File: src/rtl/vga_cfg_axil_regs_pkg.sv
// Shared types and register map for the VGA configuration AXI4-Lite block.
package vga_cfg_axil_regs_pkg;

  typedef enum logic [1:0] {
    VGA_RES_800_600   = 2'd0,
    VGA_RES_1280_1024 = 2'd1,
    VGA_RES_1024_768  = 2'd2
  } vga_resolution_e;

  localparam logic [1:0] VGA_RES_NUM = 2'd3;

  localparam logic [10:0] VGA_CFG_CTRL_ADDR    = 11'h000;
  localparam logic [10:0] VGA_CFG_STATUS_ADDR  = 11'h004;
  localparam logic [10:0] VGA_CFG_SCRATCH_ADDR = 11'h008;
  localparam logic [10:0] VGA_CFG_ID_ADDR      = 11'h00C;

  localparam int unsigned CTRL_REQ_BIT    = 0;
  localparam int unsigned CTRL_RES_LSB    = 8;
  localparam int unsigned STATUS_BUSY_BIT = 0;
  localparam int unsigned STATUS_DONE_BIT = 1;

  localparam logic [1:0] AXI_RESP_OKAY   = 2'b00;
  localparam logic [1:0] AXI_RESP_SLVERR = 2'b10;

  typedef enum logic [2:0] {
    SEL_CTRL    = 3'd0,
    SEL_STATUS  = 3'd1,
    SEL_SCRATCH = 3'd2,
    SEL_ID      = 3'd3,
    SEL_NONE    = 3'd4
  } reg_sel_e;

  // Word index is addr[10:2]; the byte offset within a word is ignored.
  function automatic reg_sel_e decode_word(input logic [8:0] word);
    reg_sel_e sel;
    case (word)
      VGA_CFG_CTRL_ADDR[10:2]:    sel = SEL_CTRL;
      VGA_CFG_STATUS_ADDR[10:2]:  sel = SEL_STATUS;
      VGA_CFG_SCRATCH_ADDR[10:2]: sel = SEL_SCRATCH;
      VGA_CFG_ID_ADDR[10:2]:      sel = SEL_ID;
      default:                    sel = SEL_NONE;
    endcase
    return sel;
  endfunction

  function automatic logic [31:0] apply_wstrb(input logic [31:0] old_val,
                                              input logic [31:0] new_val,
                                              input logic [3:0]  strb);
    logic [31:0] merged;
    merged = old_val;
    for (int i = 0; i < 4; i++) begin
      if (strb[i]) begin
        merged[8*i +: 8] = new_val[8*i +: 8];
      end else begin
        merged[8*i +: 8] = old_val[8*i +: 8];
      end
    end
    return merged;
  endfunction

endpackage

File: src/rtl/vga_cfg_axil_regs.sv
// AXI4-Lite responder for VGA configuration/status; issues one-cycle
// reconfiguration requests to vga_clk_gen and tracks its completion.
module vga_cfg_axil_regs
  import vga_cfg_axil_regs_pkg::*;
#(
  parameter logic [31:0] SCRATCH_RST = 32'h0000_0000,
  parameter logic [31:0] ID_VALUE    = 32'h5647_4131
) (
  input  logic            clk_100m_i,
  input  logic            rstn_i,
  input  logic [10:0]     s_axi_awaddr,
  input  logic            s_axi_awvalid,
  output logic            s_axi_awready,
  input  logic [31:0]     s_axi_wdata,
  input  logic [3:0]      s_axi_wstrb,
  input  logic            s_axi_wvalid,
  output logic            s_axi_wready,
  output logic [1:0]      s_axi_bresp,
  output logic            s_axi_bvalid,
  input  logic            s_axi_bready,
  input  logic [10:0]     s_axi_araddr,
  input  logic            s_axi_arvalid,
  output logic            s_axi_arready,
  output logic [31:0]     s_axi_rdata,
  output logic [1:0]      s_axi_rresp,
  output logic            s_axi_rvalid,
  input  logic            s_axi_rready,
  output vga_resolution_e resolution_o,
  output logic            req_o,
  input  logic            valid_i
);

  logic            aw_held_r;
  logic [8:0]      aw_word_r;
  logic            w_held_r;
  logic [31:0]     w_data_r;
  logic [3:0]      w_strb_r;
  logic            bvalid_r;
  logic [1:0]      bresp_r;
  logic            rvalid_r;
  logic [31:0]     rdata_r;
  logic [1:0]      rresp_r;
  vga_resolution_e res_r;
  logic [31:0]     scratch_r;
  logic            busy_r;
  logic            done_r;
  logic            req_r;

  logic            aw_hs_s;
  logic            w_hs_s;
  logic            ar_hs_s;
  logic            do_write_s;
  logic [1:0]      wr_resp_s;
  logic [1:0]      ctrl_res_s;
  vga_resolution_e res_nxt_s;
  logic [31:0]     scratch_nxt_s;
  logic            req_fire_s;
  logic [31:0]     rd_data_s;
  logic [1:0]      rd_resp_s;
  logic            unused_s;

  assign unused_s = ^{s_axi_awaddr[1:0], s_axi_araddr[1:0]};

  assign s_axi_awready = ~aw_held_r & ~bvalid_r;
  assign s_axi_wready  = ~w_held_r & ~bvalid_r;
  assign s_axi_arready = ~rvalid_r;
  assign s_axi_bvalid  = bvalid_r;
  assign s_axi_bresp   = bresp_r;
  assign s_axi_rvalid  = rvalid_r;
  assign s_axi_rdata   = rdata_r;
  assign s_axi_rresp   = rresp_r;
  assign resolution_o  = res_r;
  assign req_o         = req_r;

  assign aw_hs_s    = s_axi_awvalid & s_axi_awready;
  assign w_hs_s     = s_axi_wvalid & s_axi_wready;
  assign ar_hs_s    = s_axi_arvalid & s_axi_arready;
  assign do_write_s = aw_held_r & w_held_r;

  // Write decode: a rejected CTRL write leaves every field untouched.
  always_comb begin
    wr_resp_s     = AXI_RESP_SLVERR;
    res_nxt_s     = res_r;
    scratch_nxt_s = scratch_r;
    req_fire_s    = 1'b0;
    ctrl_res_s    = res_r;
    case (decode_word(aw_word_r))
      SEL_CTRL: begin
        if (w_strb_r[1]) begin
          ctrl_res_s = w_data_r[CTRL_RES_LSB +: 2];
        end else begin
          ctrl_res_s = res_r;
        end
        if (busy_r || (ctrl_res_s >= VGA_RES_NUM)) begin
          wr_resp_s = AXI_RESP_SLVERR;
        end else begin
          wr_resp_s  = AXI_RESP_OKAY;
          res_nxt_s  = vga_resolution_e'(ctrl_res_s);
          req_fire_s = w_strb_r[0] & w_data_r[CTRL_REQ_BIT];
        end
      end
      SEL_SCRATCH: begin
        wr_resp_s     = AXI_RESP_OKAY;
        scratch_nxt_s = apply_wstrb(scratch_r, w_data_r, w_strb_r);
      end
      default: begin
        wr_resp_s = AXI_RESP_SLVERR;
      end
    endcase
  end

  // Read decode from current register values (pre-update on a shared edge).
  always_comb begin
    rd_data_s = 32'h0000_0000;
    rd_resp_s = AXI_RESP_OKAY;
    case (decode_word(s_axi_araddr[10:2]))
      SEL_CTRL:    rd_data_s[CTRL_RES_LSB +: 2] = res_r;
      SEL_STATUS: begin
        rd_data_s[STATUS_BUSY_BIT] = busy_r;
        rd_data_s[STATUS_DONE_BIT] = done_r;
      end
      SEL_SCRATCH: rd_data_s = scratch_r;
      SEL_ID:      rd_data_s = ID_VALUE;
      default:     rd_resp_s = AXI_RESP_SLVERR;
    endcase
  end

  // Write channel: independent AW/W holding registers and response.
  always_ff @(posedge clk_100m_i) begin
    if (!rstn_i) begin
      aw_held_r <= 1'b0;
      aw_word_r <= 9'd0;
      w_held_r  <= 1'b0;
      w_data_r  <= 32'h0000_0000;
      w_strb_r  <= 4'h0;
      bvalid_r  <= 1'b0;
      bresp_r   <= AXI_RESP_OKAY;
    end else begin
      if (aw_hs_s) begin
        aw_held_r <= 1'b1;
        aw_word_r <= s_axi_awaddr[10:2];
      end
      if (w_hs_s) begin
        w_held_r <= 1'b1;
        w_data_r <= s_axi_wdata;
        w_strb_r <= s_axi_wstrb;
      end
      if (do_write_s) begin
        aw_held_r <= 1'b0;
        w_held_r  <= 1'b0;
        bvalid_r  <= 1'b1;
        bresp_r   <= wr_resp_s;
      end else if (bvalid_r && s_axi_bready) begin
        bvalid_r <= 1'b0;
      end
    end
  end

  // Read channel: single outstanding read, response held until rready.
  always_ff @(posedge clk_100m_i) begin
    if (!rstn_i) begin
      rvalid_r <= 1'b0;
      rdata_r  <= 32'h0000_0000;
      rresp_r  <= AXI_RESP_OKAY;
    end else if (ar_hs_s) begin
      rvalid_r <= 1'b1;
      rdata_r  <= rd_data_s;
      rresp_r  <= rd_resp_s;
    end else if (rvalid_r && s_axi_rready) begin
      rvalid_r <= 1'b0;
    end
  end

  // Configuration and status; an accepted REQ outranks a coincident valid_i.
  always_ff @(posedge clk_100m_i) begin
    if (!rstn_i) begin
      res_r     <= VGA_RES_800_600;
      scratch_r <= SCRATCH_RST;
      busy_r    <= 1'b0;
      done_r    <= 1'b0;
      req_r     <= 1'b0;
    end else begin
      req_r <= 1'b0;
      if (do_write_s) begin
        res_r     <= res_nxt_s;
        scratch_r <= scratch_nxt_s;
      end
      if (do_write_s && req_fire_s) begin
        req_r  <= 1'b1;
        busy_r <= 1'b1;
        done_r <= 1'b0;
      end else if (valid_i) begin
        busy_r <= 1'b0;
        done_r <= 1'b1;
      end
    end
  end

endmodule

File: config.mk
export PLATFORM = ihp-sg13g2
export DESIGN_NAME = vga_cfg_axil_regs
export DESIGN_NICKNAME = d
export VERILOG_FILES = /design/src/rtl/vga_cfg_axil_regs_pkg.sv /design/src/rtl/vga_cfg_axil_regs.sv
export SDC_FILE = /design/constraint.sdc
export NUM_CORES = 1
export LEC_CHECK = 0
export BUFFER_PORTS_ARGS = -buffer_cell sg13g2_buf_1
export CAP_MARGIN = 25
export CORE_ASPECT_RATIO = 1.1
export CORE_MARGIN = 24
export CORE_UTILIZATION = 24
export DETAILED_ROUTE_END_ITERATION = 8
export GPL_TIMING_DRIVEN = 0
export PLACE_DENSITY = 0.37
export SLEW_MARGIN = 20
export SYNTH_ARGS = -nofsm -noshare
export SYNTH_HDL_FRONTEND = slang
export SYNTH_SLANG_ARGS = --single-unit
export TNS_END_PERCENT = 50
File: constraint.sdc
create_clock -name clk_100m_i -period 1.2 [get_ports clk_100m_i]
set_input_delay 0 -clock clk_100m_i [delete_from_list [all_inputs] [get_ports clk_100m_i]]
set_output_delay 0 -clock clk_100m_i [all_outputs]
set_load 0.1 [all_outputs]
### Word level (Yosys, flattened, before mapping)

Cells that the tools add are included.

* bitwise logic cells: 13
* equality and inequality tests: 10
* $lt $le $gt $ge: 1
* reduce and logical (&&, ||, !) cells: 19
* muxes and demuxes: 20

Operators with widths (count)
* 22-bit one-hot mux with 2 select lines: 1
* 9-bit by 2-bit == test with 1-bit output (second input constant): 4
* 3-bit one-hot mux with 4 select lines: 2
* 9-bit by 1-bit == test with 1-bit output (second input constant): 2
* 9-bit logical NOT: 2
* 3-bit AND reduction: 5
* 2-bit one-hot mux with 3 select lines: 2
* 6-bit one-hot mux with 2 select lines: 1
* 3-bit by 2-bit == test with 1-bit output (second input constant): 3
* 1-bit 2-to-1 mux: 9
* 2-bit 2-to-1 mux: 4
* 1-bit bitwise AND: 7
* 3-bit logical NOT: 2
* 1-bit NOT: 6
* 2-bit nonzero test: 3
* 2-bit one-hot mux with 2 select lines: 1
* 2-bit OR reduction: 2
* 4-bit OR reduction: 1
* 3-bit by 1-bit == test with 1-bit output (second input constant): 1
* 1-bit logical AND: 3
* 2-bit greater-or-equal comparator (second input constant): 1
* 1-bit logical OR: 1

* logic and storage cells: 81
* input port bits: 66
* register bits: 122

### Logic depth before layout (Yosys ltp)

Gate-level depths: netlist of run 1.

* depth after elaboration: 10
* gate-level depth with buffers: 7

### Worst setup path before layout of run 1

OpenSTA, ideal clock, no wires.

* path kind: flip-flop to flip-flop
* start: register bvalid_r, in the netlist s_axi_bvalid
* end: register w_data_r[22]
* required time: 1.074 ns
* path slack: -0.296 ns
* path buffers: 2
* setup time: 0.126 ns
* stages on the path, launching flop included: 6
* arrival: 1.370 ns
* cells stage by stage: dfrbpq_1 -> nor2_1 -> buf_1 -> buf_1 -> nand3_1 -> a21oi_1

* cells in the longest elaborated chain, start to end: 3

Ends and longest elaborated chain
* start: declaration: line vga_cfg_axil_regs.sv:38 `logic bvalid_r;`
* start signal: assignment: line vga_cfg_axil_regs.sv:136 `bvalid_r <= 1'b0;`
* start signal: assignment: line vga_cfg_axil_regs.sv:151 `bvalid_r <= 1'b1;`
* start signal: assignment: line vga_cfg_axil_regs.sv:154 `bvalid_r <= 1'b0;`
* 1-bit NOT: line vga_cfg_axil_regs.sv:65 `assign s_axi_wready = ~w_held_r & ~bvalid_r;`
* 1-bit bitwise AND: line vga_cfg_axil_regs.sv:65
* named net s_axi_wready: line vga_cfg_axil_regs.sv:17 `output logic s_axi_wready,`
* 1-bit bitwise AND: line vga_cfg_axil_regs.sv:76 `assign w_hs_s = s_axi_wvalid & s_axi_wready;`
* end signal: assignment: line vga_cfg_axil_regs.sv:145 `w_data_r <= s_axi_wdata;`
* end: declaration: line vga_cfg_axil_regs.sv:36 `logic [31:0] w_data_r;`

The timed path passes the listed nets, and every way through them passes these cells.
A chain may end at the register's enable or synchronous reset.

### Worst setup path in the final report of run 1

* start: input s_axi_araddr[10]
* end: register rdata_r[0], in the netlist s_axi_rdata[0]

* cells in the longest elaborated chain, start to end: 4

Ends and longest elaborated chain
* start: declaration: line vga_cfg_axil_regs.sv:21 `input logic [10:0] s_axi_araddr,`
* 9-bit by 2-bit == test with 1-bit output, or another cell as far along: line vga_cfg_axil_regs_pkg.sv:36 `case (word)`
* 3-bit one-hot mux with 4 select lines (*): line vga_cfg_axil_regs_pkg.sv:36
* 3-bit by 2-bit == test with 1-bit output / 3-bit by 1-bit == test with 1-bit output (equally long branches): line vga_cfg_axil_regs.sv:116 `case (decode_word(s_axi_araddr[10:2]))`
* 2-bit one-hot mux with 3 select lines (*): line vga_cfg_axil_regs.sv:116
* end signal: assignment: line vga_cfg_axil_regs.sv:167 `rdata_r <= rd_data_s;`
* end: declaration: line vga_cfg_axil_regs.sv:41 `logic [31:0] rdata_r;`

Mark *: on every way between the ends. The rest lies on a longest branch, timed or not.

==> results of run 1 <==
per-stage QoR:
stage,hold slack (ns),cell area (sq um)
after floorplan,0.109,10600
after global placement,0.174,11300
after detailed placement,0.176,11600
after CTS,0.00657,14400
after global routing,0.0673,14500
final,0.0599,14500
layer usage:
metal	global-route usage [%]	up-vias
Metal1	-	2697
Metal5	0	-
Metal2	13.2	2180
Metal4	0	0
Metal3	9.67	30
critical path, cell delays in order:
cell	delay, ns
dlygate4sd3_1	0.36
buf_1	0.07
or4_1	0.22
nor2_1	0.16
nand3_1	0.10
dlygate4sd3_1	0.40
a21oi_1	0.08
repair_timing:
item | in CTS | in global routing
pin swaps | 6 | 14
endpoints found under the hold margin | 58 | 0
setup endpoints to repair | 70 | 59
gates resized for setup | 26 | 17
setup buffers | 8 | 9
hold buffers | 63 | 0
worst max path at each step:
stage	startpoint	to	slack (ns)	depth (start not counted)
finish	s_axi_araddr[10]	s_axi_rdata[0]	0.05	7
global route	aw_word_r[0]	scratch_r[27]	-0.05	7
CTS	s_axi_bvalid	s_axi_wready	0.002	5
detailed placement	s_axi_rvalid	s_axi_rdata[24]	-0.31	7
global placement	aw_word_r[0]	scratch_r[29]	-0.17	6
floorplan	s_axi_rvalid	s_axi_rdata[15]	-0.00005	6
state kept, by name (all words and copies together), names as in the netlist:
name	flops
s_axi_rdata	32
scratch_r	32
w_data_r	32
aw_word_r	9
w_strb_r	4
resolution_o	2
aw_held_r	1
busy_r	1
done_r	1
req_o	1
s_axi_bresp	1
s_axi_bvalid	1
s_axi_rresp	1
s_axi_rvalid	1
w_held_r	1
power by group through the flow:
stage,logic [mW],registers [mW],clock network [mW]
6_report,0.721,5.61,5.54
5_1_grt,0.809,5.62,5.86
4_1_cts,0.719,5.61,5.64
3_5_place_dp,0.575,5.65,0
3_3_place_gp,0.525,5.65,0
2_1_floorplan,0.342,5.66,0
cell usage after synthesis (3+ instances only):
library cell and n:
dfrbpq_1 120, nand2_1 96, nand3_1 85, a21oi_1 55, o21ai_1 51, buf_1 39
nor2_1 38, a22oi_1 17, and2_1 10, nand2b_1 7, buf_2 6, inv_1 5
nand4_1 5, buf_8 4, buf_4 3, mux2_1 3, nor3_1 3, nor4_2 3
cell type report:
type	instances	area, sq um	area share (%)
Clock inverter	8	43.5	0.300
Timing Repair Buffer	219	2300	15.8
Clock buffer	50	1510	10.4
Multi-Input combinational cell	380	3350	23.0
Buffer	51	521	3.58
Tie cell	122	885	6.09
Inverter	6	38.1	0.262
Sequential cell	120	5890	40.5
kinds of logic (layout without fill, tap and decap cells):
family | count (synthesis) | in the layout
buf+inv | 58 | 334
other cells | 2 | 122
compound gates | 124 | 124
mux | 3 | 3
flops | 120 | 120
simple gates | 253 | 253
==> metrics, run 1 <==
status=complete, but fails checks; failing checks=max-fanout violations; post-synthesis compound-gate area fraction=11.9%; Synth Instances=560; grt ovf=0; commonest non-fill, non-tap cells in the layout=buf_1, tiehi, dfrbpq_1, nand2_1, nand3_1; endpoints failing setup=0; Metal3 Routed Length=12300 um; Pleak=1660 nW; total core area=39900 sq um; Setup crit end kind=register; top post-synthesis cells by area=dfrbpq_1, nand3_1, nand2_1, a21oi_1, o21ai_1; die area=62200 sq um; P_int=9.83 mW; num ports=110; commonest register cell after synthesis=dfrbpq_1; max-fanout violation count=1; R2R Path Start=aw_word_r[7]; number of DRC markers in iteration 0=253; skew final=0.00639 ns; r2r setup slk=0.06 ns; Reg-to-Reg End=resolution_o[0]; clk root buf=buf_8; worst skew pair latency=0.37 ns; Min-Delay Path Depth=5; Yosys reg bits=120; final layout net count=1015; Synth cell types=28; Clock transition at path regs=0.02 ns; Simple-Gate Fraction of Synth Area=21.7%; Slew @ Worst Pin=0.457 ns; DRC=0; peak supply drop=8.12 mV; Port Buf Inserts=98; Metal4 WL post-DR=225 um; DIE HEIGHT=259 um; ANT nets after route=0; final std cells w/o fill=956; utilization after layout=36.4%; Yosys warning total=1; Clock Sinks=120; die width=240 um; Hold Path Class=in2reg; fin. max-slew vios=0; Flop pwr share=47.3%; Max Cap Viol=0; Worst Reg-to-Reg Cells=6; Power Total=11.9 mW; CTS Buf Count=49; vias=4907; crit path DAT=1.39 ns; H-tree Lvls=5; Vias/cell=5.13; Row Count=55; Hold Path End=s_axi_rdata[1]; Max-slew headroom=81.8%; mux cell area share after synthesis=0.559%; Mapped Area=9740 sq um; Placer Congestion=0.530; final worst slack=0.0484 ns; largest net degree at the start of global routing=17; Total Routing Usage GR=5.63%; hold path startpoint=s_axi_araddr[4]; Period Utilization, post-route=96.0%; Crit path required time=1.44 ns; first-pass GRT wire length=39200 um; Place WS=-0.307 ns; TNS Setup=0 ns; drt total wl=25700 um; initial antenna violation count=0; Max clock buf depth=3; Routed Metal2 length=13200 um; Ant. Diodes=0; Avg Inst Size Synth=17.4 sq um; fill cell count=2632; placed cell count=819; Crit Path Class=in2reg; hpwl dp=20700 um; Logic pwr share=6.1%; vias in the first global route=5532; Hold Fails Final Rpt=0; RSZ-0062 raised after global routing=true; most common cell after layout, fill and taps aside=buf_1; biggest area consumer among synthesized cells=dfrbpq_1; DR top layer=Metal4; Initial Util=24.4%; XOR/XNOR share of the synthesized area=0%; wire per inst=26.9 um; worst-path fanout max=4; share of cells above drive strength 1=10.1%; post-synth top area share=60.4%; CTS tree=done; crit path time final=1.15 ns; Layout area overhead=49.3%; sw power=2.03 mW; # Taps=0; DRT Pass-1 Iters=4; clock group share of total power=46.7%; switch share=17.1%; largest family of logic cells by synthesized area=simple AND/OR/NAND/NOR gates; sequential share of the synthesized area=60.4%; P per Cell Area=817 nW/um^2; FMAX=868 MHz; Startpoint Class=input pin
No activity file was read; power rests on OpenSTA's default activity.
==> run 2, diff against run 1 <==
Settings changed: CTS_BUF_LIST set to sg13g2_buf_4 sg13g2_buf_8.
==> metrics, run 2 (synthesis results as in run 1) <==
Startpoint Class=register; hpwl dp=20700 um (unchanged); total core area=39900 sq um (unchanged); Clock Sinks=120 (unchanged); final worst slack=0.0676 ns (+0.0191 ns); Power Total=10.7 mW (-9.6%); drt total wl=25700 um (-0.31%); Pleak=1670 nW (+0.78%); status=complete, but fails checks; dpl cell area=11600 sq um (unchanged); Max clock buf depth=3 (unchanged); fin. max-slew vios=0 (unchanged); DIE HEIGHT=259 um (unchanged); Most common cell on crit path=buf_2; Slowest cell on crit path=dfrbpq_2; crit path DAT=1.31 ns (-0.08 ns); FMAX=883 MHz (+1.7%); hold slack=0.0301 ns (-0.0299 ns); Port Buf Inserts=98 (unchanged); peak supply drop=6.13 mV (-24%); Max Cap Viol=0 (unchanged); initial antenna violation count=0 (unchanged); num ports=110 (unchanged); final layout net count=1008 (-0.69%); placed cell count=819 (unchanged); number of DRC markers in iteration 0=254 (+0.40%); Crit path required time=1.38 ns (-0.06 ns); clock group share of total power=41.1% (-5.6 points); Clock transition at path regs=0.02 ns (about the same); crit path buf inv count=4 (+1); die area=62200 sq um (unchanged); P per Cell Area=762 nW/um^2 (-6.7%); DRT Pass-1 Iters=4 (unchanged); skew final=0.00581 ns (-0.000574 ns); Place WS=-0.307 ns (unchanged); largest net degree at the start of global routing=17 (unchanged); fill cell count=2679 (+1.8%); Slew @ Worst Pin=0.457 ns (-0.000197 ns); endpoints failing setup=0 (unchanged); H-tree Lvls=5 (unchanged); switch share=17.4% (+0.30 points); commonest non-fill, non-tap cells in the layout=buf_1, tiehi, dfrbpq_1, nand2_1, nand3_1; Logic pwr share=6.6% (+0.5 points); TNS Setup=0 ns (unchanged); CP peak stage delay=0.18 ns (-0.22 ns); Hold Path Class=in2reg; CTS Buf Count=49 (unchanged); Max-slew headroom=81.8% (about the same); # Taps=0 (unchanged); Row Count=55 (unchanged); failing checks=max-fanout violations; Critical Path, Cell by Cell=nor4_2, buf_2, nand4_1, buf_2, buf_8, buf_16, nand3_1, o21ai_1; share of cells above drive strength 1=10.6% (+0.50 points); clk root buf=buf_8; Layout area overhead=44.5%; vias in the first global route=5515 (-0.31%); crit path time final=1.13 ns (-0.0191 ns); ANT nets after route=0 (unchanged); Ant. Diodes=0 (unchanged); final std cells w/o fill=949 (-0.73%); utilization after layout=35.2% (-1.2 points); Vias/cell=5.15 (+0.24%); first-pass GRT wire length=39200 um (-0.15%); Hold Fails Final Rpt=0 (unchanged); DRC=0 (unchanged); worst-path fanout max=8 (+4); vias=4883 (-0.49%); P_int=8.85 mW (-10%); worst skew pair latency=0.30 ns (-0.07 ns); die width=240 um (unchanged); Setup crit end kind=register; max-fanout violation count=1 (unchanged); CTS tree=done; Initial Util=24.4% (unchanged); Crit Path Class=reg2reg; sw power=1.87 mW (-8.1%); Period Utilization, post-route=94.4% (-1.6 points); RSZ-0062 raised after global routing=true; Flop pwr share=52.3% (+5.0 points); Top delay family on crit path=buffers and inverters; wire per inst=27.0 um (+0.43%); most common cell after layout, fill and taps aside=buf_1; grt ovf=0 (unchanged); Placer Congestion=0.530 (unchanged); final instance area=14100 sq um (-3.2%); Total Routing Usage GR=5.61% (-0.014 points)
==> run 2: cell types whose count changed in the layout (fill, tap and decap cells not counted), moves of 2 or more <==
| cell | previous run | this run |
|---|---|---|
| buf_1 | 172 | 170 |
| buf_8 | 42 | 57 |
| dfrbpq_1 | 115 | 113 |
| buf_16 | 17 | 1 |
| dfrbpq_2 | 5 | 7 |
| dlygate4sd3_1 | 63 | 56 |
==> run 2: layout make-up <==
type / count / area (sq um) / share of cell area (%)
plain buffers: 51 / 521 / 3.70
clock buffers: 49 / 1160 / 8.22
clock inverters: 9 / 49.0 / 0.348
inverters: 6 / 38.1 / 0.271
multi-input cells: 380 / 3350 / 23.8
flip-flops and latches: 120 / 5890 / 41.9
tie cells: 122 / 885 / 6.29
repair buffers: 212 / 2180 / 15.5
==> run 2: worst paths after layout <==
path	start	slack [ns]	cells past startpoint	endpoint
max	aw_word_r[8]	0.07	8	scratch_r[29]
min	s_axi_arvalid	0.03	4	s_axi_rdata[0]
max reg2reg	aw_word_r[8]	0.07	8	scratch_r[29]
min reg2reg	s_axi_rdata[16]	0.28	2	s_axi_rdata[16]
==> run 2: tightest hold or removal path: cells and delay by family <==
kind            cells  cell delay (ns)
simple gates        2             0.17
buf+inv             1             0.06
compound gates      1             0.06
==> run 2: power groups by stage <==
| stage | Combinational (mW) | Sequential (mW) | Clock [mW] |
|---|---|---|---|
| 2_1_floorplan | 0.342 | 5.66 | 0 |
| 3_3_place_gp | 0.525 | 5.65 | 0 |
| 3_5_place_dp | 0.575 | 5.65 | 0 |
| 4_1_cts | 0.705 | 5.61 | 4.49 |
| 5_1_grt | 0.794 | 5.62 | 4.71 |
| 6_report | 0.706 | 5.61 | 4.41 |
==> run 2: what timing repair did <==
item,4_1_cts,5_1_grt
hold buffers,56,0
endpoints found under the hold margin,57,0
endpoints found under the setup margin,69,60
resized for setup,25,21
pin swaps,6,20
setup buffers,8,9
==> run 2: per-layer routing <==
layer   up-vias  routed length, um  GRT usage [%]
Metal5        -                  0              0
Metal4        0                137              0
Metal3       23              12400           9.71
Metal2     2180              13200           13.0
Metal1     2680                  -              -
==> run 3, diff against run 2 <==
Settings changed: CORE_ASPECT_RATIO 1.1 to unset.
==> metrics, run 3 (synthesis results as in run 1) <==
grt ovf=0 (unchanged); Crit path required time=1.38 ns (about the same); max-fanout violation count=1 (unchanged); CTS Buf Count=49 (unchanged); crit path time final=1.18 ns (+0.0440 ns); first-pass GRT wire length=37800 um (-3.6%); H-tree Lvls=5 (unchanged); num ports=110 (unchanged); # Taps=0 (unchanged); total core area=39500 sq um (-0.96%); vias=4814 (-1.4%); ANT nets after route=0 (unchanged); Clock transition at path regs=0.02 ns (about the same); Pleak=1660 nW (-0.86%); worst-path fanout max=8 (unchanged); Layout area overhead=45.3%; worst skew pair latency=0.31 ns (about the same); Slowest cell on crit path=nand4_1; clk root buf=buf_8; die area=62200 sq um (about the same); utilization after layout=35.8% (+0.55 points); status=complete, but fails checks; Max clock buf depth=3 (unchanged); vias in the first global route=5332 (-3.3%); die width=249 um (+3.9%); P per Cell Area=760 nW/um^2 (-0.26%); share of cells above drive strength 1=11.1% (+0.43 points); largest net degree at the start of global routing=17 (unchanged); number of DRC markers in iteration 0=189 (-26%); Period Utilization, post-route=98.0% (+3.7 points); Power Total=10.8 mW (+0.33%); peak supply drop=24.1 mV (+290%); crit path DAT=1.36 ns (+0.05 ns); Critical Path, Cell by Cell=nor4_2, buf_2, nand4_1, buf_2, buf_8, buf_16, nand3_1, o21ai_1; RSZ-0062 raised after global routing=true; DRC=0 (unchanged); Initial Util=24.6% (+0.24 points); CP peak stage delay=0.20 ns (+0.02 ns); DIE HEIGHT=249 um (-3.8%); Clock Sinks=120 (unchanged); initial antenna violation count=0 (unchanged); FMAX=850 MHz (-3.7%); most common cell after layout, fill and taps aside=buf_1; Crit Path Class=reg2reg; Port Buf Inserts=98 (unchanged); skew final=0.00654 ns (+0.000727 ns); commonest non-fill, non-tap cells in the layout=buf_1, tiehi, dfrbpq_1, nand2_1, nand3_1; Most common cell on crit path=buf_2; TNS Setup=0 ns (unchanged); Row Count=52 (-5.5%); hpwl dp=20400 um (-1.4%); Total Routing Usage GR=5.55% (-0.060 points); Setup crit end kind=register; Max-slew headroom=81.5% (-0.26 points); failing checks=max-fanout violations; endpoints failing setup=0 (unchanged); Ant. Diodes=0 (unchanged); Vias/cell=5.08 (-1.3%); DRT Pass-1 Iters=4 (unchanged); drt total wl=25300 um (-1.3%); Hold Path Class=in2reg; wire per inst=26.7 um (-1.2%); final layout net count=1007 (-0.099%); Hold Fails Final Rpt=0 (unchanged); fin. max-slew vios=0 (unchanged); CTS tree=done; Placer Congestion=0.529 (about the same); Max Cap Viol=0 (unchanged); Startpoint Class=register; Slew @ Worst Pin=0.464 ns (+0.00657 ns)
run 3: changes by cell type in the layout (fill, tap and decap cells not counted), sizes merged:
cell,previous run,this run
buf,256,255
run 3: timing repair:
item                                    in CTS  in global routing
resized for setup                           21                 34
endpoints found under the setup margin      78                 70
pin swaps                                    5                 19
setup buffers                                9                  7
hold endpoints to repair                    57                  0
hold buffers                                56                  0
run 3: final cells by class:
class | count | area [sq um]
fillers | 2597 | 25400
flip-flops and latches | 120 | 5890
multi-input cells | 380 | 3350
repair buffers | 211 | 2260
clock buffers | 49 | 1160
tie cells | 122 | 885
plain buffers | 51 | 526
clock inverters | 9 | 49.0
inverters | 6 | 38.1
run 3: path summary, 6_finish.rpt:
| kind | cells past startpoint | slack (ns) | start | end |
|---|---|---|---|---|
| worst min register to register | 2 | 0.28 | s_axi_rdata[28] | s_axi_rdata[28] |
| worst min-delay path | 4 | 0.02 | s_axi_araddr[9] | s_axi_rresp[1] |
| worst max register to register | 8 | 0.02 | aw_word_r[8] | scratch_r[29] |
| worst max-delay path | 8 | 0.02 | aw_word_r[8] | scratch_r[29] |
run 3: metal layers:
metal | GRT usage, % | vias to the layer above | routed length, um
Metal1 | - | 2677 | -
Metal2 | 12.9 | 2094 | 12900
Metal3 | 9.65 | 41 | 12200
Metal4 | 0 | 2 | 214
Metal5 | 0 | - | 3
run 3: metrics by stage:
stage / std cells / hold slack (ns) / cell area, sq um / worst slack (ns)
after floorplan: 680 / 0.109 / 10600 / -0.0000453
after global placement: 778 / 0.177 / 11300 / -0.179
after detailed placement: 819 / 0.174 / 11600 / -0.299
after CTS: 941 / 0.00280 / 13900 / -0.00161
after global routing: 948 / 0.0173 / 14200 / -0.0935
final: 948 / 0.0197 / 14200 / 0.0236
run 3: power breakdown:
group	internal (mW)	switching, mW
Clock	3.00	1.43
Sequential	5.56	0.0482
Combinational	0.306	0.414
Total	8.87	1.89
run 3: worst max-delay path: cells and delay by family, from the launching register on:
family | cells | cell delay (ns)
compound gates | 1 | 0.05
buf+inv | 4 | 0.43
flops | 1 | 0.19
simple gates | 3 | 0.39
